This design was run with modified .lib files in place of the original ASAP7 PDK's. Gate delays, capacitances and power were changed (see the excerpt below), so these are not the results of the original ASAP7. The PDK's .lef, .gds and wire RC files are unchanged.

==> config.mk <==
export PLATFORM = asap7
export DESIGN_NAME = cache_line_fill_ctrl
export DESIGN_NICKNAME = d
export VERILOG_FILES = /design/src/rtl/cache_line_fill_ctrl_pkg.sv /design/src/rtl/cache_line_fill_ctrl_wrap_addr_gen.sv /design/src/rtl/cache_line_fill_ctrl.sv
export SDC_FILE = /design/constraint.sdc
export NUM_CORES = 1
export LEC_CHECK = 0
export ABC_CLOCK_PERIOD_IN_PS = 1160
export BUFFER_PORTS_ARGS = -buffer_cell BUFx2_ASAP7_75t_R
export CAP_MARGIN = 20
export CORE_AREA = 1.5 1.5 18.8 27.5
export CORNER = WC
export DETAILED_ROUTE_END_ITERATION = 7
export DIE_AREA = 0 0 20.3 29
export GPL_ROUTABILITY_DRIVEN = 1
export PLACE_DENSITY = 0.82
export SETUP_SLACK_MARGIN = 40.0
export SLEW_MARGIN = 15
export SYNTH_ARGS = -nofsm -noshare
export SYNTH_HDL_FRONTEND = slang
export SYNTH_HIERARCHICAL = 1
export SYNTH_MINIMUM_KEEP_SIZE = 0
export SYNTH_SLANG_ARGS = --single-unit
export WC_NLDM_LIB_FILES = /design/modified/asap7sc7p5t_AO_RVT_SS_nldm_211120.lib /design/modified/asap7sc7p5t_INVBUF_RVT_SS_nldm_220122.lib /design/modified/asap7sc7p5t_OA_RVT_SS_nldm_211120.lib /design/modified/asap7sc7p5t_SIMPLE_RVT_SS_nldm_211120.lib /design/modified/asap7sc7p5t_SEQ_RVT_SS_nldm_220123.lib
==> constraint.sdc <==
# times in ps, capacitances in fF
create_clock -name hclk -period 1160 [get_ports hclk]
set_input_delay 116 -clock hclk [delete_from_list [all_inputs] [get_ports hclk]]
set_output_delay 116 -clock hclk [all_outputs]
set_load 2 [all_outputs]
==> src/rtl/cache_line_fill_ctrl_pkg.sv <==
// rtl/cache_line_fill_ctrl_pkg.sv - shared AHB-Lite encodings and fill FSM state type
package cache_line_fill_ctrl_pkg;

    typedef enum logic [2:0] {
        BURST_SINGLE = 3'b000,
        BURST_WRAP4  = 3'b010
    } burst_type_t;

    typedef enum logic [1:0] {
        TRANS_IDLE   = 2'b00,
        TRANS_NONSEQ = 2'b10,
        TRANS_SEQ    = 2'b11
    } trans_type_t;

    localparam logic [2:0] HSIZE_WORD = 3'b010;

    typedef enum logic [1:0] {
        IDLE,
        ADDR,
        DATA,
        ERR1
    } fill_state_t;

endpackage

==> src/rtl/cache_line_fill_ctrl_wrap_addr_gen.sv <==
// rtl/cache_line_fill_ctrl_wrap_addr_gen.sv - wrapping beat address and line word index
module cache_line_fill_ctrl_wrap_addr_gen #(
    parameter int ADDR_W = 32
) (
    input  logic [ADDR_W-5:0] base,
    input  logic [1:0]        w0,
    input  logic [1:0]        beat,
    output logic [ADDR_W-1:0] addr,
    output logic [1:0]        word
);

    // 2-bit add keeps the burst inside its 16-byte line
    assign word = w0 + beat;
    assign addr = {base, word, 2'b00};

endmodule

==> src/rtl/cache_line_fill_ctrl.sv <==
// rtl/cache_line_fill_ctrl.sv - I-cache miss line fill via AHB-Lite WRAP4 read burst
module cache_line_fill_ctrl
    import cache_line_fill_ctrl_pkg::*;
#(
    parameter int ADDR_W = 32,
    parameter int DATA_W = 32,
    parameter int LINE_W = 128
) (
    input  logic              hclk,
    input  logic              hrstn,
    input  logic              fill_req,
    input  logic [ADDR_W-1:0] fill_addr,
    output logic              fill_busy,
    output logic              fill_done,
    output logic              fill_err,
    output logic [LINE_W-1:0] fill_line,
    output logic              crit_valid,
    output logic [DATA_W-1:0] crit_data,
    output logic [ADDR_W-1:0] haddr,
    output logic [1:0]        htrans,
    output logic [2:0]        hburst,
    output logic [2:0]        hsize,
    output logic              hwrite,
    input  logic              hready,
    input  logic [DATA_W-1:0] hrdata,
    input  logic              hresp
);

    localparam int BEATS = LINE_W / DATA_W;

    fill_state_t                    state_q, state_d;
    logic [1:0]                     acnt_q, acnt_d;
    logic [1:0]                     dcnt_q, dcnt_d;
    logic [1:0]                     w0_q, w0_d;
    logic [ADDR_W-5:0]              base_q, base_d;
    logic                           dph_q, dph_d;
    logic [BEATS-1:0][DATA_W-1:0]   asm_q, asm_d;
    logic [BEATS-1:0][DATA_W-1:0]   line_q, line_d;
    logic [ADDR_W-1:0]              haddr_q, haddr_d;
    trans_type_t                    htrans_q, htrans_d;
    burst_type_t                    hburst_q, hburst_d;
    logic                           busy_q, busy_d;
    logic                           done_q, done_d;
    logic                           err_q, err_d;
    logic                           cv_q, cv_d;
    logic [DATA_W-1:0]              cd_q, cd_d;

    logic                           end_burst;
    logic [ADDR_W-1:0]              next_addr;
    logic [1:0]                     dword;
    logic [1:0]                     unused_a_word;
    logic [ADDR_W-1:0]              unused_d_addr;
    logic [1:0]                     unused_addr_bits;

    assign unused_addr_bits = fill_addr[1:0];

    cache_line_fill_ctrl_wrap_addr_gen #(.ADDR_W(ADDR_W)) u_agen (
        .base (base_q),
        .w0   (w0_q),
        .beat (acnt_q + 2'd1),
        .addr (next_addr),
        .word (unused_a_word)
    );

    cache_line_fill_ctrl_wrap_addr_gen #(.ADDR_W(ADDR_W)) u_dgen (
        .base (base_q),
        .w0   (w0_q),
        .beat (dcnt_q),
        .addr (unused_d_addr),
        .word (dword)
    );

    always_comb begin
        state_d   = state_q;
        acnt_d    = acnt_q;
        dcnt_d    = dcnt_q;
        w0_d      = w0_q;
        base_d    = base_q;
        dph_d     = dph_q;
        asm_d     = asm_q;
        line_d    = line_q;
        haddr_d   = haddr_q;
        htrans_d  = htrans_q;
        hburst_d  = hburst_q;
        busy_d    = busy_q;
        cd_d      = cd_q;
        done_d    = 1'b0;
        err_d     = 1'b0;
        cv_d      = 1'b0;
        end_burst = 1'b0;

        case (state_q)
            IDLE: begin
                // the fill_done cycle itself never accepts a held request
                if (fill_req && !done_q) begin
                    base_d   = fill_addr[ADDR_W-1:4];
                    w0_d     = fill_addr[3:2];
                    acnt_d   = 2'd0;
                    dcnt_d   = 2'd0;
                    dph_d    = 1'b0;
                    haddr_d  = {fill_addr[ADDR_W-1:2], 2'b00};
                    htrans_d = TRANS_NONSEQ;
                    hburst_d = BURST_WRAP4;
                    busy_d   = 1'b1;
                    state_d  = ADDR;
                end
            end
            ADDR, DATA: begin
                if (hresp) begin
                    if (hready) begin
                        end_burst = 1'b1;
                        done_d    = 1'b1;
                        err_d     = 1'b1;
                    end else begin
                        htrans_d = TRANS_IDLE;
                        state_d  = ERR1;
                    end
                end else if (hready) begin
                    if (htrans_q != TRANS_IDLE) begin
                        acnt_d = acnt_q + 2'd1;
                        if (acnt_q == 2'd3) begin
                            htrans_d = TRANS_IDLE;
                            state_d  = DATA;
                        end else begin
                            htrans_d = TRANS_SEQ;
                            haddr_d  = next_addr;
                        end
                    end
                    dph_d = (htrans_q != TRANS_IDLE);
                    if (dph_q) begin
                        asm_d[dword] = hrdata;
                        dcnt_d       = dcnt_q + 2'd1;
                        if (dcnt_q == 2'd0) begin
                            cv_d = 1'b1;
                            cd_d = hrdata;
                        end
                        if (dcnt_q == 2'd3) begin
                            line_d    = asm_d;
                            done_d    = 1'b1;
                            end_burst = 1'b1;
                        end
                    end
                end
            end
            ERR1: begin
                if (hready) begin
                    end_burst = 1'b1;
                    done_d    = 1'b1;
                    err_d     = 1'b1;
                end
            end
            default: state_d = IDLE;
        endcase

        if (end_burst) begin
            busy_d   = 1'b0;
            htrans_d = TRANS_IDLE;
            hburst_d = BURST_SINGLE;
            acnt_d   = 2'd0;
            dcnt_d   = 2'd0;
            dph_d    = 1'b0;
            state_d  = IDLE;
        end
    end

    always_ff @(posedge hclk or negedge hrstn) begin
        if (!hrstn) begin
            state_q  <= IDLE;
            acnt_q   <= 2'd0;
            dcnt_q   <= 2'd0;
            w0_q     <= 2'd0;
            base_q   <= '0;
            dph_q    <= 1'b0;
            asm_q    <= '0;
            line_q   <= '0;
            haddr_q  <= '0;
            htrans_q <= TRANS_IDLE;
            hburst_q <= BURST_SINGLE;
            busy_q   <= 1'b0;
            done_q   <= 1'b0;
            err_q    <= 1'b0;
            cv_q     <= 1'b0;
            cd_q     <= '0;
        end else begin
            state_q  <= state_d;
            acnt_q   <= acnt_d;
            dcnt_q   <= dcnt_d;
            w0_q     <= w0_d;
            base_q   <= base_d;
            dph_q    <= dph_d;
            asm_q    <= asm_d;
            line_q   <= line_d;
            haddr_q  <= haddr_d;
            htrans_q <= htrans_d;
            hburst_q <= hburst_d;
            busy_q   <= busy_d;
            done_q   <= done_d;
            err_q    <= err_d;
            cv_q     <= cv_d;
            cd_q     <= cd_d;
        end
    end

    assign fill_busy  = busy_q;
    assign fill_done  = done_q;
    assign fill_err   = err_q;
    assign fill_line  = line_q;
    assign crit_valid = cv_q;
    assign crit_data  = cd_q;
    assign haddr      = haddr_q;
    assign htrans     = htrans_q;
    assign hburst     = hburst_q;
    assign hsize      = HSIZE_WORD;
    assign hwrite     = 1'b0;

endmodule
==> asap7_excerpts/config.mk <==
# Some lines of asap7/config.mk
# A value set with ?= is a default, which the design's own settings replace.
export DONT_USE_CELLS          = *x1p*_ASAP7* *xp*_ASAP7*
export DONT_USE_CELLS          += SDF* ICG*
export MIN_ROUTING_LAYER       ?= M2
export MIN_CLK_ROUTING_LAYER   ?= M4
export MAX_ROUTING_LAYER       ?= M7
==> asap7_excerpts/tech.lef <==
# Some lines of asap7/lef/asap7_tech_1x_201209.lef
LAYER M1
  TYPE ROUTING ;
  DIRECTION VERTICAL ;
  PITCH 0.036 ;
  WIDTH 0.018 ;
END M1
LAYER M2
  TYPE ROUTING ;
  DIRECTION HORIZONTAL ;
  WIDTH 0.018 ;
  PITCH 0.045 0.036 ;
END M2
LAYER M3
  TYPE ROUTING ;
  DIRECTION VERTICAL ;
  PITCH 0.036 ;
  WIDTH 0.018 ;
END M3
LAYER M4
  TYPE ROUTING ;
  DIRECTION HORIZONTAL ;
  PITCH 0.048 ;
  WIDTH 0.024 ;
END M4
LAYER M5
  TYPE ROUTING ;
  DIRECTION VERTICAL ;
  PITCH 0.048 ;
  WIDTH 0.024 ;
END M5
LAYER M6
  TYPE ROUTING ;
  DIRECTION HORIZONTAL ;
  PITCH 0.064 ;
  WIDTH 0.032 ;
END M6
LAYER M7
  TYPE ROUTING ;
  DIRECTION VERTICAL ;
  PITCH 0.064 ;
  WIDTH 0.032 ;
  TYPE ROUTING ;
  DIRECTION VERTICAL ;
END M7
# Some lines of asap7/lef/asap7sc7p5t_28_R_1x_220121a.lef
SITE asap7sc7p5t
  CLASS CORE ;
  SIZE 0.054 BY 0.270 ;
END asap7sc7p5t
==> asap7_excerpts/setRC.tcl <==
# Some lines of asap7/setRC.tcl
# Resistance in kohm and capacitance in fF, per um of wire. Final timing uses extracted values instead.
set_layer_rc -layer M2 -resistance 4.62311E-02 -capacitance 1.84542E-01
set_layer_rc -layer M3 -resistance 3.63251E-02 -capacitance 1.53955E-01
set_layer_rc -layer M4 -resistance 2.03083E-02 -capacitance 1.89434E-01
set_layer_rc -layer M5 -resistance 1.93005E-02 -capacitance 1.71593E-01
set_layer_rc -layer M6 -resistance 1.18619E-02 -capacitance 1.76146E-01
set_layer_rc -layer M7 -resistance 1.25311E-02 -capacitance 1.47030E-01
set_wire_rc -signal -resistance 3.23151E-02 -capacitance 1.73323E-01
set_wire_rc -clock -resistance 5.13971E-02 -capacitance 1.44549E-01
==> asap7_excerpts/modified/cells.lib <==
/* modified .lib (not the original values) */
/* An excerpt, not the whole library; the values are the modified ones that the flow read. It holds,
   for a selection of cell families, the type with the most instances after synthesis (run 1). It
   also covers part of the worst setup path after synthesis (run 1). Delay tables are given for some
   arcs of that path, cut to the rows and columns near its slews and loads. Where several tables fit
   an arc's edges, the slowest sets its delay; tables that set no delay on this path are left out.
   Further tables are examples, with their first few index points only. Units and nominal
   conditions, the same in each file, are given once. Other cells, attributes and tables are
   omitted. */
/* /design/modified/asap7sc7p5t_AO_RVT_SS_nldm_211120.lib (modified) */
library (asap7sc7p5t_AO_RVT_SS_nldm_211120) {
  delay_model : table_lookup;
  capacitive_load_unit (1,ff);
  leakage_power_unit : "1pW";
  time_unit : "1ps";
  voltage_unit : "1V";
  nom_voltage : 0.63;
  lu_table_template (delay_template_7x7_x1) {
    variable_1 : input_net_transition;
    variable_2 : total_output_net_capacitance;
  }
  power_lut_template (power_template_7x7_x1) {
    variable_1 : input_transition_time;
    variable_2 : total_output_net_capacitance;
  }
  cell (AO21x1_ASAP7_75t_R) {
    area : 0.08748;
    leakage_power () {
      value : 1388.15;
    }
    pin (Y) {
      direction : output;
      function : "(A1 * A2) + (B)";
      internal_power () {
        related_pin : "B";
        when : "(!A1 * !A2)";
        rise_power (power_template_7x7_x1) {
          index_1 ("5, 10");
          index_2 ("0.72, 1.44");
          values ( \
            "0.14697, 0.151791", \
            "0.142713, 0.147721" \
          );
        }
      }
    }
    pin (A1) {
      direction : input;
      capacitance : 0.607117;
    }
    pin (A2) {
      direction : input;
      capacitance : 0.623337;
    }
    pin (B) {
      direction : input;
      capacitance : 0.624386;
    }
  }
  cell (AOI21x1_ASAP7_75t_R) {
    area : 0.11664;
    pin (Y) {
      direction : output;
      function : "(!A1 * !B) + (!A2 * !B)";
      timing () {
        related_pin : "B";
        timing_sense : negative_unate;
        timing_type : combinational;
        when : "(A1 * !A2)";
        cell_rise (delay_template_7x7_x1) {
          index_1 ("20, 40, 80");
          index_2 ("0.72, 1.44");
          values ( \
            "20.648, 25.6415", \
            "26.0706, 32.1785", \
            "32.9672, 41.0178" \
          );
        }
      }
    }
    pin (A1) {
      direction : input;
      capacitance : 1.21475;
    }
    pin (A2) {
      direction : input;
      capacitance : 1.04472;
    }
    pin (B) {
      direction : input;
      capacitance : 1.25829;
    }
  }
}
/* /design/modified/asap7sc7p5t_INVBUF_RVT_SS_nldm_220122.lib (modified) */
library (asap7sc7p5t_INVBUF_RVT_SS_nldm_211120) {
  lu_table_template (delay_template_7x7_x1) {
    variable_1 : input_net_transition;
    variable_2 : total_output_net_capacitance;
  }
  cell (BUFx2_ASAP7_75t_R) {
    area : 0.0729;
    leakage_power () {
      value : 924.091;
    }
    pin (Y) {
      direction : output;
      function : "A";
      timing () {
        related_pin : "A";
        timing_sense : positive_unate;
        timing_type : combinational;
        cell_rise (delay_template_7x7_x1) {
          index_1 ("40, 80, 160");
          index_2 ("2.88, 5.76, 11.52, 23.04");
          values ( \
            "68.4533, 84.2293, 114.557, 174.884", \
            "85.3085, 101.291, 131.833, 191.962", \
            "108.732, 124.836, 155.562, 215.678" \
          );
        }
      }
    }
    pin (A) {
      direction : input;
      capacitance : 0.62806;
    }
  }
  cell (INVx1_ASAP7_75t_R) {
    area : 0.04374;
    leakage_power () {
      value : 586.941;
    }
    pin (Y) {
      direction : output;
      function : "!A";
      timing () {
        related_pin : "A";
        timing_sense : negative_unate;
        timing_type : combinational;
        cell_fall (delay_template_7x7_x1) {
          index_1 ("40, 80, 160");
          index_2 ("1.44, 2.88");
          values ( \
            "27.5342, 37.3513", \
            "37.7382, 51.5125", \
            "51.3277, 70.3081" \
          );
        }
      }
    }
    pin (A) {
      direction : input;
      capacitance : 0.781334;
    }
  }
}
/* /design/modified/asap7sc7p5t_OA_RVT_SS_nldm_211120.lib (modified) */
library (asap7sc7p5t_OA_RVT_SS_nldm_211120) {
  lu_table_template (delay_template_7x7_x1) {
    variable_1 : input_net_transition;
    variable_2 : total_output_net_capacitance;
  }
  power_lut_template (power_template_7x7_x1) {
    variable_1 : input_transition_time;
    variable_2 : total_output_net_capacitance;
  }
  cell (OA211x2_ASAP7_75t_R) {
    area : 0.11664;
    leakage_power () {
      value : 1840.67;
    }
    pin (Y) {
      direction : output;
      function : "(A1 * B * C) + (A2 * B * C)";
      timing () {
        related_pin : "B";
        timing_sense : positive_unate;
        timing_type : combinational;
        when : "(A1 * A2 * C)";
        cell_fall (delay_template_7x7_x1) {
          index_1 ("40, 80, 160");
          index_2 ("1.44, 2.88, 5.76");
          values ( \
            "83.9747, 92.0587, 104.817", \
            "103.736, 111.607, 124.298", \
            "137.209, 145.868, 159.046" \
          );
        }
      }
      internal_power () {
        related_pin : "C";
        when : "(!A1 * A2 * B)";
        rise_power (power_template_7x7_x1) {
          index_1 ("5, 10, 20");
          index_2 ("1.44, 2.88");
          values ( \
            "0.178813, 0.183499", \
            "0.177972, 0.182672", \
            "0.176492, 0.181565" \
          );
        }
      }
    }
    pin (A1) {
      direction : input;
      capacitance : 0.633525;
    }
    pin (A2) {
      direction : input;
      capacitance : 0.673964;
    }
    pin (B) {
      direction : input;
      capacitance : 0.510919;
    }
    pin (C) {
      direction : input;
      capacitance : 0.525218;
    }
  }
}
/* /design/modified/asap7sc7p5t_SIMPLE_RVT_SS_nldm_211120.lib (modified) */
library (asap7sc7p5t_SIMPLE_RVT_SS_nldm_211120) {
  lu_table_template (delay_template_7x7_x1) {
    variable_1 : input_net_transition;
    variable_2 : total_output_net_capacitance;
  }
  cell (AND2x2_ASAP7_75t_R) {
    area : 0.08748;
    leakage_power () {
      value : 1129.23;
    }
    pin (Y) {
      direction : output;
      function : "(A * B)";
    }
    pin (A) {
      direction : input;
      capacitance : 0.581745;
    }
    pin (B) {
      direction : input;
      capacitance : 0.637504;
    }
  }
  cell (AND2x4_ASAP7_75t_R) {
    area : 0.1458;
    pin (Y) {
      direction : output;
      function : "(A * B)";
      timing () {
        related_pin : "B";
        timing_sense : positive_unate;
        timing_type : combinational;
        cell_fall (delay_template_7x7_x1) {
          index_1 ("40, 80");
          index_2 ("2.88, 5.76, 11.52");
          values ( \
            "50.554, 56.313, 66.4064", \
            "64.4252, 70.7025, 81.1514" \
          );
        }
      }
    }
    pin (A) {
      direction : input;
      capacitance : 1.23866;
    }
    pin (B) {
      direction : input;
      capacitance : 1.18933;
    }
  }
  cell (MAJx2_ASAP7_75t_R) {
    area : 0.13122;
    leakage_power () {
      value : 1802.74;
    }
    pin (Y) {
      direction : output;
      function : "(A * B) + (A * C) + (B * C)";
      timing () {
        related_pin : "A";
        timing_sense : positive_unate;
        timing_type : combinational;
        cell_rise (delay_template_7x7_x1) {
          index_1 ("5, 10, 20");
          index_2 ("1.44, 2.88, 5.76");
          values ( \
            "45.6624, 54.1433, 68.8297", \
            "47.859, 56.3162, 71.0205", \
            "52.4628, 60.9015, 75.5778" \
          );
        }
      }
    }
    pin (A) {
      direction : input;
      capacitance : 0.578115;
    }
    pin (B) {
      direction : input;
      capacitance : 1.08808;
    }
    pin (C) {
      direction : input;
      capacitance : 0.917926;
    }
  }
  cell (NAND2x1_ASAP7_75t_R) {
    area : 0.08748;
    leakage_power () {
      value : 581.343;
    }
    pin (Y) {
      direction : output;
      function : "(!A) + (!B)";
      timing () {
        related_pin : "B";
        timing_sense : negative_unate;
        timing_type : combinational;
        cell_fall (delay_template_7x7_x1) {
          index_1 ("40, 80, 160");
          index_2 ("0.72, 1.44");
          values ( \
            "24.1424, 31.0447", \
            "30.904, 40.3724", \
            "38.8709, 52.1036" \
          );
        }
      }
    }
    pin (A) {
      direction : input;
      capacitance : 1.11913;
    }
    pin (B) {
      direction : input;
      capacitance : 1.11858;
    }
  }
  cell (NOR2x1_ASAP7_75t_R) {
    area : 0.08748;
    leakage_power () {
      value : 770.942;
    }
    pin (Y) {
      direction : output;
      function : "(!A * !B)";
      timing () {
        related_pin : "B";
        timing_sense : negative_unate;
        timing_type : combinational;
        cell_rise (delay_template_7x7_x1) {
          index_1 ("20, 40, 80");
          index_2 ("0.72, 1.44");
          values ( \
            "26.9175, 34.6328", \
            "33.4039, 43.7849", \
            "41.4286, 55.0819" \
          );
        }
      }
    }
    pin (A) {
      direction : input;
      capacitance : 1.21286;
    }
    pin (B) {
      direction : input;
      capacitance : 1.23279;
    }
  }
  cell (OR3x1_ASAP7_75t_R) {
    area : 0.08748;
    leakage_power () {
      value : 1009.46;
    }
    pin (Y) {
      direction : output;
      function : "(A) + (B) + (C)";
      timing () {
        related_pin : "A";
        timing_sense : positive_unate;
        timing_type : combinational;
        cell_rise (delay_template_7x7_x1) {
          index_1 ("5, 10, 20");
          index_2 ("0.72, 1.44, 2.88");
          values ( \
            "21.5609, 27.023, 37.4896", \
            "23.5155, 29.0045, 39.5204", \
            "27.4136, 32.8735, 43.2699" \
          );
        }
      }
    }
    pin (A) {
      direction : input;
      capacitance : 0.708441;
    }
    pin (B) {
      direction : input;
      capacitance : 0.659065;
    }
    pin (C) {
      direction : input;
      capacitance : 0.659737;
    }
  }
  cell (TIELOx1_ASAP7_75t_R) {
    area : 0.04374;
    leakage_power () {
      value : 1.2513;
    }
    pin (L) {
      direction : output;
      function : "0";
    }
  }
  cell (XNOR2x1_ASAP7_75t_R) {
    area : 0.17496;
    pin (Y) {
      direction : output;
      function : "(A * B) + (!A * !B)";
      timing () {
        related_pin : "B";
        timing_sense : positive_unate;
        timing_type : combinational;
        when : "A";
        cell_fall (delay_template_7x7_x1) {
          index_1 ("5, 10, 20");
          index_2 ("0.72, 1.44");
          values ( \
            "23.0435, 26.4258", \
            "24.649, 28.0298", \
            "27.908, 31.2924" \
          );
        }
      }
    }
    pin (A) {
      direction : input;
      capacitance : 1.62993;
    }
    pin (B) {
      direction : input;
      capacitance : 1.64025;
    }
  }
  cell (XOR2x2_ASAP7_75t_R) {
    area : 0.16038;
    leakage_power () {
      value : 2205.33;
    }
    pin (Y) {
      direction : output;
      function : "(A * !B) + (!A * B)";
    }
    pin (A) {
      direction : input;
      capacitance : 0.991288;
    }
    pin (B) {
      direction : input;
      capacitance : 1.05435;
    }
  }
}
/* /design/modified/asap7sc7p5t_SEQ_RVT_SS_nldm_220123.lib (modified) */
library (asap7sc7p5t_SEQ_RVT_SS_nldm_220123) {
  lu_table_template (delay_template_7x7) {
    variable_1 : input_net_transition;
    variable_2 : total_output_net_capacitance;
  }
  power_lut_template (passive_power_template_7x1) {
    variable_1 : input_transition_time;
  }
  cell (DFFASRHQNx1_ASAP7_75t_R) {
    area : 0.37908;
    leakage_power () {
      value : 2482.72;
    }
    pin (QN) {
      direction : output;
      function : "IQN";
      timing () {
        related_pin : "CLK";
        timing_sense : non_unate;
        timing_type : rising_edge;
        cell_rise (delay_template_7x7) {
          index_1 ("5, 10, 20");
          index_2 ("1.44, 2.88, 5.76");
          values ( \
            "88.5544, 102.846, 126.499", \
            "90.5225, 104.81, 128.462", \
            "94.4722, 108.761, 132.414" \
          );
        }
      }
    }
    pin (CLK) {
      direction : input;
      capacitance : 0.594555;
      internal_power () {
        when : "(!D * !RESETN * !SETN * !QN)";
        rise_power (passive_power_template_7x1) {
          index_1 ("5, 10, 20");
          values ( \
            "0.284439, 0.282333, 0.278996" \
          );
        }
      }
    }
    pin (D) {
      direction : input;
      capacitance : 0.723101;
    }
    pin (RESETN) {
      direction : input;
      capacitance : 0.964514;
    }
    pin (SETN) {
      direction : input;
      capacitance : 1.40618;
    }
    ff (IQN,IQNN) {
      clear : "!SETN";
      clocked_on : "CLK";
      next_state : "!D";
      preset : "!RESETN";
    }
  }
}
# results with the modified .lib
### Cells and area after synthesis (run 1), for the excerpt's cell types

Cells by type:

| cell type | count | area of all instances (um^2) |
|---|---|---|
| DFFASRHQNx1 | 363 | 137.606 |
| INVx1 | 273 | 11.941 |
| AO21x1 | 208 | 18.196 |
| NOR2x1 | 166 | 14.522 |
| BUFx2 | 166 | 12.101 |
| AOI21x1 | 160 | 18.662 |
| OA211x2 | 158 | 18.429 |
| NAND2x1 | 158 | 13.822 |
| AND2x2 | 41 | 3.587 |
| XOR2x2 | 4 | 0.642 |
| OR3x1 | 4 | 0.350 |
| XNOR2x1 | 3 | 0.525 |
| TIELOx1 | 3 | 0.131 |
| AND2x4 | 2 | 0.292 |
| MAJx2 | 1 | 0.131 |
| types not in the excerpt (20) | 79 | 8.792 |
| all cells | 1789 | 259.728 |

### Cell delays on the worst setup path before layout (run 1)

Ideal clock, no wire load.

| start of the path | value |
|---|---|
| kind | reg2reg |
| clock arrival at the launching flip-flop | 0.0 ps |

Arc by arc:

| cell type | timing arc | transitions | slew at the input (ps) | load (fF) | arc delay (ps) |
|---|---|---|---|---|---|
| DFFASRHQNx1 | CLK -> QN | rise -> rise | 0.0 | 4.49 | 114.1 |
| INVx1 | A -> Y | rise -> fall | 88.8 | 2.67 | 51.5 |
| AND2x4 | B -> Y | fall -> fall | 55.3 | 1.64 | 53.3 |
| XNOR2x1 | B -> Y | fall -> fall | 17.7 | 0.63 | 26.7 |
| BUFx2 | A -> Y | fall -> fall | 15.2 | 0.63 | 46.6 |
| BUFx2 | A -> Y | fall -> fall | 18.1 | 6.90 | 77.7 |
| NOR2x1 | B -> Y | fall -> rise | 66.8 | 1.31 | 49.1 |
| BUFx2 | A -> Y | rise -> rise | 64.5 | 8.24 | 107.8 |
| BUFx2 | A -> Y | rise -> rise | 104.8 | 11.18 | 137.4 |
| NAND2x1 | B -> Y | rise -> fall | 139.4 | 0.50 | 33.1 |
| OA211x2 | B -> Y | fall -> fall | 44.7 | 1.26 | 85.3 |
| AOI21x1 | B -> Y | fall -> rise | 30.7 | 0.72 | 23.6 |

| at the end point | value |
|---|---|
| arrival time | 806.3 ps |
| required time | 1117.6 ps |
| path slack | 311.3 ps |

# results with the modified .lib
==> impl_results.md, run 1 <==
- RSZ-0062 raised after global routing: no
- Crit path buf inv count: 4
- FP Rows: 95
- Slew HR: 0.127
- Fmax: 1070 MHz
- Clk slew on worst S/H paths: 52 ps
- Hold Buf Count CTS: 68
- Critical path's slowest cell: BUFx5
- I/O pin cnt: about 270
- Non-Filler Instances: around 2.5k
- Status: finished, final reports clean
- Vias in the first global route: around 16k
- Total track usage: 0.111
- Die Y: a little under 30 um
- Worst flop-to-flop path endpoint: haddr[8]$_DFFE_PN0P_
- Pleak: around 1900 nW
- Full die area: between 500 and 600 um2
- R2R Path Start: state_q[0]$_DFFE_PN0P_
- 1st-pass router iterations: 4
- Port Buffers: ~270
- Slowest stage delay, CP: roughly 180 ps
- Setup TNS: 0 ps
- DRC viols: 0
- Final Hold Violating Endpoints: 0
- Filler cells: around 2.2k
- DRT antenna net count: 0
- Power density over the cells: slightly above 5000 nW/um2
- Largest net degree at the start of global routing: 65
- Data arrival, critical path: roughly 1100 ps
- CTS Sinks: 363
- Critical path peak fanout: 40
- Peak supply drop: ~3100 uV
- Tcrit/Tclk final: 0.808
- Final hold slack: 7.74 ps
- Syn avg cell area: 0.146 um2
- CP Cell Sequence: XNOR2x1 -> BUFx5 -> BUFx2 -> BUFx6f -> BUFx4f -> NAND2x1 -> OA211x2 -> AOI21x1
- DR WL/cell: between 2 and 2.5 um
- Total gr overflow: 0
- First-pass GRT wire length: 8630 um
- Max-Cap Viols: 0
- Nets: approximately 2.4k
- Final Power: ~1.6 mW
- H-tree depth: 1
- WL final: 5490 um
- 1st-iter DRT viols: 476
- Final worst path period need: between 900 and 1000 ps
- Launch point of the worst path: state_q[0]$_DFFE_PN0P_
- Crit path to: haddr[8]$_DFFE_PN0P_
- Post-Syn Area: approximately 260 um2
- Ratio of cells with drive above 1 in the final layout: 0.266
- Vias/cell: about 6.9
- Initial Utilization: 0.581
- CP Launch Type: flip-flop
- Worst-skew pair later-pin latency: between 200 and 250 ps
- Critical Path RT: 1346 ps
- Die Wd: 20.3 um
- CORE AREA: between 400 and 500 um2
- Slew @ Worst Pin: roughly 280 ps
- DR vias: approximately 18k
- Worst Skew: approximately 24 ps
- CTS tree: built
- Placed cells: 2434
- Yosys Warn Count: 34
- Post-DP HPWL: about 3800 um
- Root Buffer: BUFx8
- Area Growth Syn to Fin: 17.2%
- Post-Synthesis Cells: between 1.5k and 2k
- ANT cells: 0
- Longest Clk Path Bufs: 3
- Cts bufs inserted: 18
- Top delay family on crit path: buffers and inverters
- Count of pins over their slew limit: 0
- Reg2Reg Setup Slack: between 200 and 250 ps
- Hold crit path type: in2reg
- Reg2reg path depth: 8
- Kind of critical path: reg2reg
- Worst path depth: 8
- Setup Buffers After CTS: 0
- Final setup viols: 0
- Global placement routability congestion: approximately 0.57
- CP Capture Type: flip-flop
## state kept, by name, indices dropped and copies added, names as in the netlist, 28 cells and up
register,count
asm_q,128
base_q,28
crit_data,32
fill_line,128
haddr,32
## power breakdown
| group | leakage [nW] | internal, mW | switching, mW | total (mW) |
|---|---|---|---|---|
| sequential | 613 | 0.569 | 0.0837 | 0.653 |
| combinational | 1200 | 0.329 | 0.328 | 0.659 |
| clock | 70.3 | 0.122 | 0.122 | 0.243 |
## worst reg2reg max path, delay by kind of cell, from the launching register on
kind / cells / stage delay [ps]
flip-flops: 1 / 164
AO/OA/AOI/OAI: 2 / 112
XOR/XNOR: 1 / 77
AND/OR/NAND/NOR: 1 / 30
buffers and inverters: 4 / 502
## layout by cell type (no fill, tap or decap), types with 3 or more instances in the layout
cell and instances:
AO21x1 208, BUFx2 343, INVx1 272, TIELOx1 7, NAND2x1 158, BUFx10 5
OA211x2 158, DFFASRHQNx1 363, INVx2 3, XNOR2x1 3, XOR2x2 4, INVx3 3
BUFx8 5, NOR2x1 166, OA21x2 3, OAI21x1 3, AND2x2 41, BUFx3 5
OR4x1 3, TIEHIx1 364, AND3x1 4, OR3x1 4, BUFx5 15, BUFx6f 8
BUFx16f 16, AOI21x1 160, NOR2x2 3
## cell type report
type	count	area, um2	area share
clock inverter	8	0.831	0.00275
timing repair buffer	378	30.5	0.101
sequential	363	138	0.456
tap	190	5.54	0.0184
clock buffer	23	5.99	0.0199
tie	371	16.2	0.0538
inverter	273	12.0	0.0396
multi-input combinational	937	93.0	0.308
## per-stage QoR
step	cell area, um2	setup slack, ps	util
floorplan	273	311	-
global placement	288	280	0.650
detailed placement	288	249	0.651
CTS	300	228	0.677
global route	302	194	0.681
finish	302	222	0.681
## how the worst min path moves through the flow
stage / from / to / slack, ps / cells after the start
2_1_floorplan: hrstn / acnt_q[0]$_DFFE_PN0P_ / 86 / 0
3_5_place_dp: fill_line[64]$_DFFE_PN0P_ / fill_line[64]$_DFFE_PN0P_ / 95 / 1
4_1_cts: fill_addr[28] / base_q[24]$_DFFE_PN0P_ / 0.2 / 4
3_3_place_gp: fill_line[100]$_DFFE_PN0P_ / fill_line[100]$_DFFE_PN0P_ / 95 / 1
6_report: fill_addr[12] / base_q[8]$_DFFE_PN0P_ / 8 / 4
5_1_grt: fill_addr[23] / base_q[19]$_DFFE_PN0P_ / -0.05 / 4
## per-layer routing
layer / global-route usage / wire length (um)
M3: 0.237 / 2820
M5: 0.0190 / 134
M6: 0 / 0
M2: 0.254 / 1820
M4: 0.0324 / 720
M7: 0 / 0
Note: power is estimated with default switching activity, not from simulation.
==> run 2: changes to the inputs <==
--- a/config.mk
+++ b/config.mk
@@ -5,7 +5,7 @@
 export SDC_FILE = /design/constraint.sdc
 export NUM_CORES = 1
 export LEC_CHECK = 0
-export ABC_CLOCK_PERIOD_IN_PS = 1160
+export ABC_CLOCK_PERIOD_IN_PS = 920
 export BUFFER_PORTS_ARGS = -buffer_cell BUFx2_ASAP7_75t_R
 export CAP_MARGIN = 20
 export CORE_AREA = 1.5 1.5 18.8 27.5
==> constraint.sdc (replaced) <==
# times in ps, capacitances in fF
create_clock -name hclk -period 920 [get_ports hclk]
set_input_delay 92 -clock hclk [delete_from_list [all_inputs] [get_ports hclk]]
set_output_delay 92 -clock hclk [all_outputs]
set_load 2 [all_outputs]
# results with the modified .lib
==> run 2 against run 1 <==
- flip-flop and latch count did not move
- clock-buffer cell count fell by 1
- core utilization rose by 1.5 points
- sequential power rose by 26%
- design area rose by 2.3%
- die area did not move
- global-route usage rose by 0.85 points
- sequential share of layout area fell by 1.0 points
- fmax rose by 8.8%
- power rose by 29%
- setup slack got worse by 160 ps
==> impl_results.md, run 2 (synthesized netlist as in run 1, its figures left out) <==
- Die Y: a little under 30 um
- Dpl ws: 125 ps
- Setup TNS: 0 ps
- Post-DP HPWL: 3730 um
- RSZ-0062 raised after global routing: no
- FP Rows: 95
- Total track usage: 0.119
- Slew @ Worst Pin: 272 ps
- Kind of critical path: reg2reg
- DRT antenna net count: 0
- Power density over the cells: ~6500 nW/um2
- Worst path depth: 7
- ANT cells: 0
- CP Capture Type: flip-flop
- M2 wire length: roughly 1900 um
- Clk slew on worst S/H paths: 55 ps
- H-tree depth: 1
- Reg2reg path depth: 7
- Slowest stage delay, CP: between 150 and 200 ps
- DR WL/cell: 2.27 um
- WL final: between 5000 and 6000 um
- Data arrival, critical path: 1059 ps
- Critical path peak fanout: 33
- DRC viols: 0
- Critical path's slowest cell: DFFASRHQNx1
- Vias/cell: around 7.0
- Global placement routability congestion: between 0.5 and 0.6
- Port Buffers: ~270
- Ratio of cells with drive above 1 in the final layout: 0.286
- M4 Routed Length: 825 um
- DR vias: 18.3k
- CP Cell Sequence: XNOR2x2 -> OR4x1 -> OR3x1 -> BUFx10 -> BUFx24 -> BUFx24 -> AOI21x1
- Top delay family on crit path: buffers and inverters
- Final worst path period need: roughly 860 ps
- Final worst slack: between 50 and 60 ps
- Final Hold Violating Endpoints: 0
- CP Launch Type: flip-flop
- Final instance area: between 300 and 400 um2
- Status: finished, final reports clean
- Commonest cells after routing, fill and taps aside: 401 x BUFx2, 364 x TIEHIx1, 363 x DFFASRHQNx1, 272 x INVx1, 208 x AO21x1
- Most common cell on crit path: BUFx24
- Area Growth Syn to Fin: 19.9%
- Tcrit/Tclk final: 0.937
- Cts bufs inserted: 19
- Vias in the first global route: approximately 17k
- Pleak: between 1500 and 2000 nW
- I/O pin cnt: 274
- Crit path buf inv count: 3
- Leading cell type in the layout, fill and taps excluded: BUFx2
- Die Wd: around 20 um
- Peak supply drop: around 3000 uV
- Hold crit path type: in2reg
- Worst-skew pair later-pin latency: approximately 250 ps
- CTS tree: built
- Worst Skew: roughly 28 ps
- Root Buffer: BUFx8
- Longest Clk Path Bufs: 3
- CORE AREA: about 440 um2
- 1st-pass router iterations: 6
- Nets: between 2k and 2.5k
- Critical Path RT: around 1100 ps
- Count of pins over their slew limit: 0
- Total gr overflow: 0
- 1st-iter DRT viols: approximately 460
- Fmax: approximately 1200 MHz
- First-pass GRT wire length: between 9000 and 10000 um
- Slew HR: 0.149
- Max-Cap Viols: 0
- Hold depth: 5
- DP Area: 288 um2
- Full die area: 589 um2
- Final setup viols: 0
- Initial Utilization: 0.581
- Layout Utilization: 0.696
- DR WL M3: just over 3000 um
- CTS Sinks: about 360
- Largest net degree at the start of global routing: between 80 and 90
-- run 2: cell types whose count changed in the layout (fill, tap and decap cells not counted), sizes merged --
| cell | previous run | this run |
|---|---|---|
| BUF | 401 | 460 |
| CKINVDC | 1 | 2 |
| INV | 280 | 283 |
-- run 2: cell type report --
cell class	instances	area [um2]
tie cells	371	16.2
flip-flops and latches	363	138
fillers	2077	135
inverters	273	12.0
multi-input cells	937	93.0
clock buffers	22	5.96
clock inverters	12	1.68
repair buffers	438	36.5
well taps	190	5.54
-- run 2: layer usage --
layer	share of wire	vias to the layer above	global-route usage
M5	0.024	0	0.0196
M7	0	-	0
M2	0.32	10100	0.274
M3	0.52	1518	0.257
M1	-	6473	-
M6	0	0	0
M4	0.14	144	0.0322
-- run 2: worst paths after layout --
check / startpoint / end / slack, ps
max in group asynchronous: hrstn / asm_q[99]$_DFFE_PN0P_ / 632
setup reg to reg: state_q[1]$_DFFE_PN0P_ / fill_line[47]$_DFFE_PN0P_ / 58
hold reg to reg: fill_line[35]$_DFFE_PN0P_ / fill_line[35]$_DFFE_PN0P_ / 94
hold / removal: fill_addr[10] / base_q[6]$_DFFE_PN0P_ / 18
min in group asynchronous: hrstn / asm_q[119]$_DFFE_PN0P_ / 39
setup / recovery: state_q[1]$_DFFE_PN0P_ / fill_line[47]$_DFFE_PN0P_ / 58
-- run 2: worst min-delay path, stage by stage --
cell and delay (ps):
BUFx2 38, BUFx2 47, BUFx2 51, AND2x2 43
AO21x1 31
-- run 2: repair_timing --
action	4_1_cts	5_1_grt
hold endpoints to repair	342	1
hold buffers	130	1
setup buffers	0	4
endpoints found under the setup margin	0	33
-- run 2: power by group --
part	internal [mW]	total [mW]	switching [mW]
Combinational	0.438	0.861	0.422
Sequential	0.717	0.823	0.105
Clock	0.158	0.322	0.164
Total	1.31	2.01	0.691
-- run 2: through the flow --
stage               hold slack [ps]  instances  power [mW]
CTS                           0.544       2593        1.98
global placement               94.9       2429        1.64
finish                         18.4       2606        2.01
detailed placement             95.4       2429        1.65
floorplan                      62.1       2124        1.55
global route                   9.79       2606        2.06
==> run 3: changes to the inputs <==
--- a/config.mk
+++ b/config.mk
@@ -8,17 +8,15 @@
 export ABC_CLOCK_PERIOD_IN_PS = 920
 export BUFFER_PORTS_ARGS = -buffer_cell BUFx2_ASAP7_75t_R
 export CAP_MARGIN = 20
-export CORE_AREA = 1.5 1.5 18.8 27.5
+export CORE_AREA = 1.5 1.5 18.6 27.3
 export CORNER = WC
 export DETAILED_ROUTE_END_ITERATION = 7
-export DIE_AREA = 0 0 20.3 29
+export DIE_AREA = 0 0 20.1 28.8
 export GPL_ROUTABILITY_DRIVEN = 1
-export PLACE_DENSITY = 0.82
+export PLACE_DENSITY = 0.81
 export SETUP_SLACK_MARGIN = 40.0
 export SLEW_MARGIN = 15
 export SYNTH_ARGS = -nofsm -noshare
 export SYNTH_HDL_FRONTEND = slang
-export SYNTH_HIERARCHICAL = 1
-export SYNTH_MINIMUM_KEEP_SIZE = 0
 export SYNTH_SLANG_ARGS = --single-unit
 export WC_NLDM_LIB_FILES = /design/modified/asap7sc7p5t_AO_RVT_SS_nldm_211120.lib /design/modified/asap7sc7p5t_INVBUF_RVT_SS_nldm_220122.lib /design/modified/asap7sc7p5t_OA_RVT_SS_nldm_211120.lib /design/modified/asap7sc7p5t_SIMPLE_RVT_SS_nldm_211120.lib /design/modified/asap7sc7p5t_SEQ_RVT_SS_nldm_220123.lib
# results with the modified .lib
==> run 3 against run 2 <==
- global-route usage increased by 0.37 points
- sequential share of layout area increased by 0.11 points
- sequential power increased by 2%
- first-iteration DRC count increased by 17%
- clock-buffer cell count increased by 5
- routed wire length increased by 2.4%
- clock skew decreased by 3.0 ps
- largest power group unchanged
==> impl_results.md, run 3 <==
- DRT antenna net count: 0
- Initial Utilization: 0.573
- Logic gate share of total power: 0.453
- Post-Synthesis Cells: approximately 1.7k
- Total gr overflow: 0
- CORE AREA: 438 um2
- Slowest stage delay, CP: between 150 and 200 ps
- DRC viols: 0
- Sequential power share: 0.398
- R2R Path Start: dcnt_q[1]$_DFFE_PN0P_
- Setup Buffers After CTS: 0
- Post-synth cell types: 34
- Commonest cells after routing, fill and taps aside: 448 x BUFx2, 362 x TIEHIx1, 361 x DFFASRHQNx1, 270 x AO21x1, 240 x INVx1
- Status: finished, final reports clean
- Psw: between 0.7 and 0.8 mW
- Kind of critical path: reg2reg
- Final instance area: between 300 and 400 um2
- Root Buffer: BUFx8
- Largest area contributor in the netlist: DFFASRHQNx1
- Yosys top cell area share: 0.546
- ANT cells: 0
- Top cells by area, synth: DFFASRHQNx1 55%, AO21x1 9.4%, AOI21x1 7.4%, OA211x2 7.3%, NOR2x1 6.9%
- #FFs+latches synth: about 360
- Pleak: between 1500 and 2000 nW
- Data arrival, critical path: slightly above 1000 ps
- CP Launch Type: flip-flop
- CTS tree: built
- Syn avg cell area: 0.150 um2
- Storage cell area: between 100 and 150 um2
- Critical path's slowest cell: DFFASRHQNx1
- Hold_sp: hresp
- Launch point of the worst path: dcnt_q[1]$_DFFE_PN0P_
- Area occupied by multi-input gates: between 90 and 100 um2
- Final worst path period need: roughly 830 ps
- Vias/cell: roughly 7
- Critical Path RT: between 1000 and 1500 ps
- Final Hold Violating Endpoints: 0
- Die Wd: 20.1 um
- Nets: roughly 2.5k
- Full die area: a little under 600 um2
- Post-Syn Area: ~250 um2
- Longest Clk Path Bufs: 3
- Filler cells: between 2k and 2.5k
- Port Buffers: around 260
- Power density over the cells: around 6900 nW/um2
- Hold crit path type: in2reg
- Sw Share: 0.333
- Ys async rst share: 1.00
- FP Rows: 95
- Peak supply drop: 3200 uV
- Leading cell type in the layout, fill and taps excluded: BUFx2
- Total track usage: 0.123
- Largest net degree at the start of global routing: about 80
- Tcrit/Tclk final: 0.906
- WL final: just over 6000 um
- Cts bufs inserted: 19
- CP Capture Type: flip-flop
- 1st-pass router iterations: 4
- Main synth FF type: DFFASRHQNx1
- Ratio of cells with drive above 1 in the final layout: 0.287
- Non-Filler Instances: approximately 2.6k
- Count of pins over their slew limit: 0
- Area Growth Syn to Fin: 22.0%
- Max-Cap Viols: 0
- 1st-iter DRT viols: between 500 and 600
- Top delay family on crit path: simple AND/OR/NAND/NOR gates
- Yosys Warn Count: 1
- DR WL/cell: approximately 2.3 um
- CP Cell Sequence: XOR2x2 -> AND3x2 -> NOR2x1 -> BUFx2 -> OA211x2 -> AOI21x1
- Layout Utilization: 0.699
- Clk slew on worst S/H paths: ~50 ps
- Setup TNS: 0 ps
- Post-DP HPWL: roughly 4100 um
- First-pass GRT wire length: a little over 9000 um
- Int Pwr: roughly 1.4 mW
- Register area share after synthesis: 0.546
- RSZ-0062 raised after global routing: no
- Count leader, synth: DFFASRHQNx1
- Placed cells: approximately 2.4k
- Slew @ Worst Pin: about 260 ps
- Final hold slack: just under 10 ps
- CTS Sinks: ~360
- DR vias: ~19k
- Die Y: between 20 and 30 um
- Crit path buf inv count: 1
- Clock power share: 0.149
- H-tree depth: 1
- Fmax: 1200 MHz
- Global placement routability congestion: 0.580
- Most frequent cells after synthesis: 361 x DFFASRHQNx1, 270 x AO21x1, 240 x INVx1
- Worst Skew: approximately 25 ps
- Slew HR: 0.176
- DP Area: between 200 and 300 um2
- Final setup viols: 0
- Critical path peak fanout: 18
- Vias in the first global route: between 15k and 20k
- I/O pin cnt: between 200 and 300
- Worst-skew pair later-pin latency: approximately 250 ps
==> run 3: metrics by stage <==
| stage | setup slack (ps) | total power, mW |
|---|---|---|
| floorplan | 269 | 1.62 |
| global placement | 124 | 1.74 |
| detailed placement | 119 | 1.75 |
| CTS | 96.7 | 2.09 |
| global route | 75.3 | 2.15 |
| finish | 86.7 | 2.10 |
==> run 3: cells by family after synthesis <==
| group | synth area share |
|---|---|
| compound gates | 0.247 |
| buf+inv | 0.0862 |
| flops | 0.546 |
| simple gates | 0.116 |
| xor+xnor | 0.00448 |
| other cells | 0.000349 |
| fa+ha+maj | 0.000523 |
==> run 3: final timing paths <==
| check | to | slack [ps] | cells after the start |
|---|---|---|---|
| setup / recovery | fill_line[67]$_DFFE_PN0P_ | 87 | 6 |
| max in group asynchronous | fill_line[119]$_DFFE_PN0P_ | 631 | 6 |
| setup reg to reg | fill_line[67]$_DFFE_PN0P_ | 87 | 6 |
| hold / removal | state_q[1]$_DFFE_PN0P_ | 10 | 5 |
| min in group asynchronous | asm_q[127]$_DFFE_PN0P_ | 45 | 4 |
| hold reg to reg | fill_line[57]$_DFFE_PN0P_ | 93 | 1 |
==> run 3: area by class of cell <==
class	count	area share
Tie cell	369	0.0527
Tap cell	190	0.0181
Inverter	240	0.0343
Clock inverter	6	0.00395
Sequential cell	361	0.447
Clock buffer	27	0.0205
Timing Repair Buffer	476	0.122
Multi-Input combinational cell	932	0.302
==> run 3: power by group through the flow <==
| stage | clock network, mW | logic (mW) | registers (mW) |
|---|---|---|---|
| 6_report | 0.314 | 0.952 | 0.837 |
| 5_1_grt | 0.325 | 0.983 | 0.843 |
| 4_1_cts | 0.314 | 0.941 | 0.834 |
| 3_5_place_dp | 0 | 0.904 | 0.849 |
| 3_3_place_gp | 0 | 0.892 | 0.846 |
| 2_1_floorplan | 0 | 0.787 | 0.831 |
==> run 3: worst reg2reg max path, stage delays in order (launching register included) <==
cell and delay, ps:
DFFASRHQNx1 150, XOR2x2 113, AND3x2 139, NOR2x1 80, BUFx2 150, OA211x2 124
AOI21x1 25
==> run 3: routing by layer <==
metal	vias to the layer above	track usage	part of all wire	routed length, um
M7	-	0	0	0
M6	0	0	0	0
M5	2	0.0240	0.029	173
M4	168	0.0360	0.15	929
M3	1664	0.262	0.51	3090
M2	10200	0.280	0.31	1870
M1	6591	-	-	-
==> run 3: what timing repair did <==
item	4_1_cts	5_1_grt
endpoints found under the setup margin	0	0
hold buffers	160	2
hold endpoints to repair	348	11
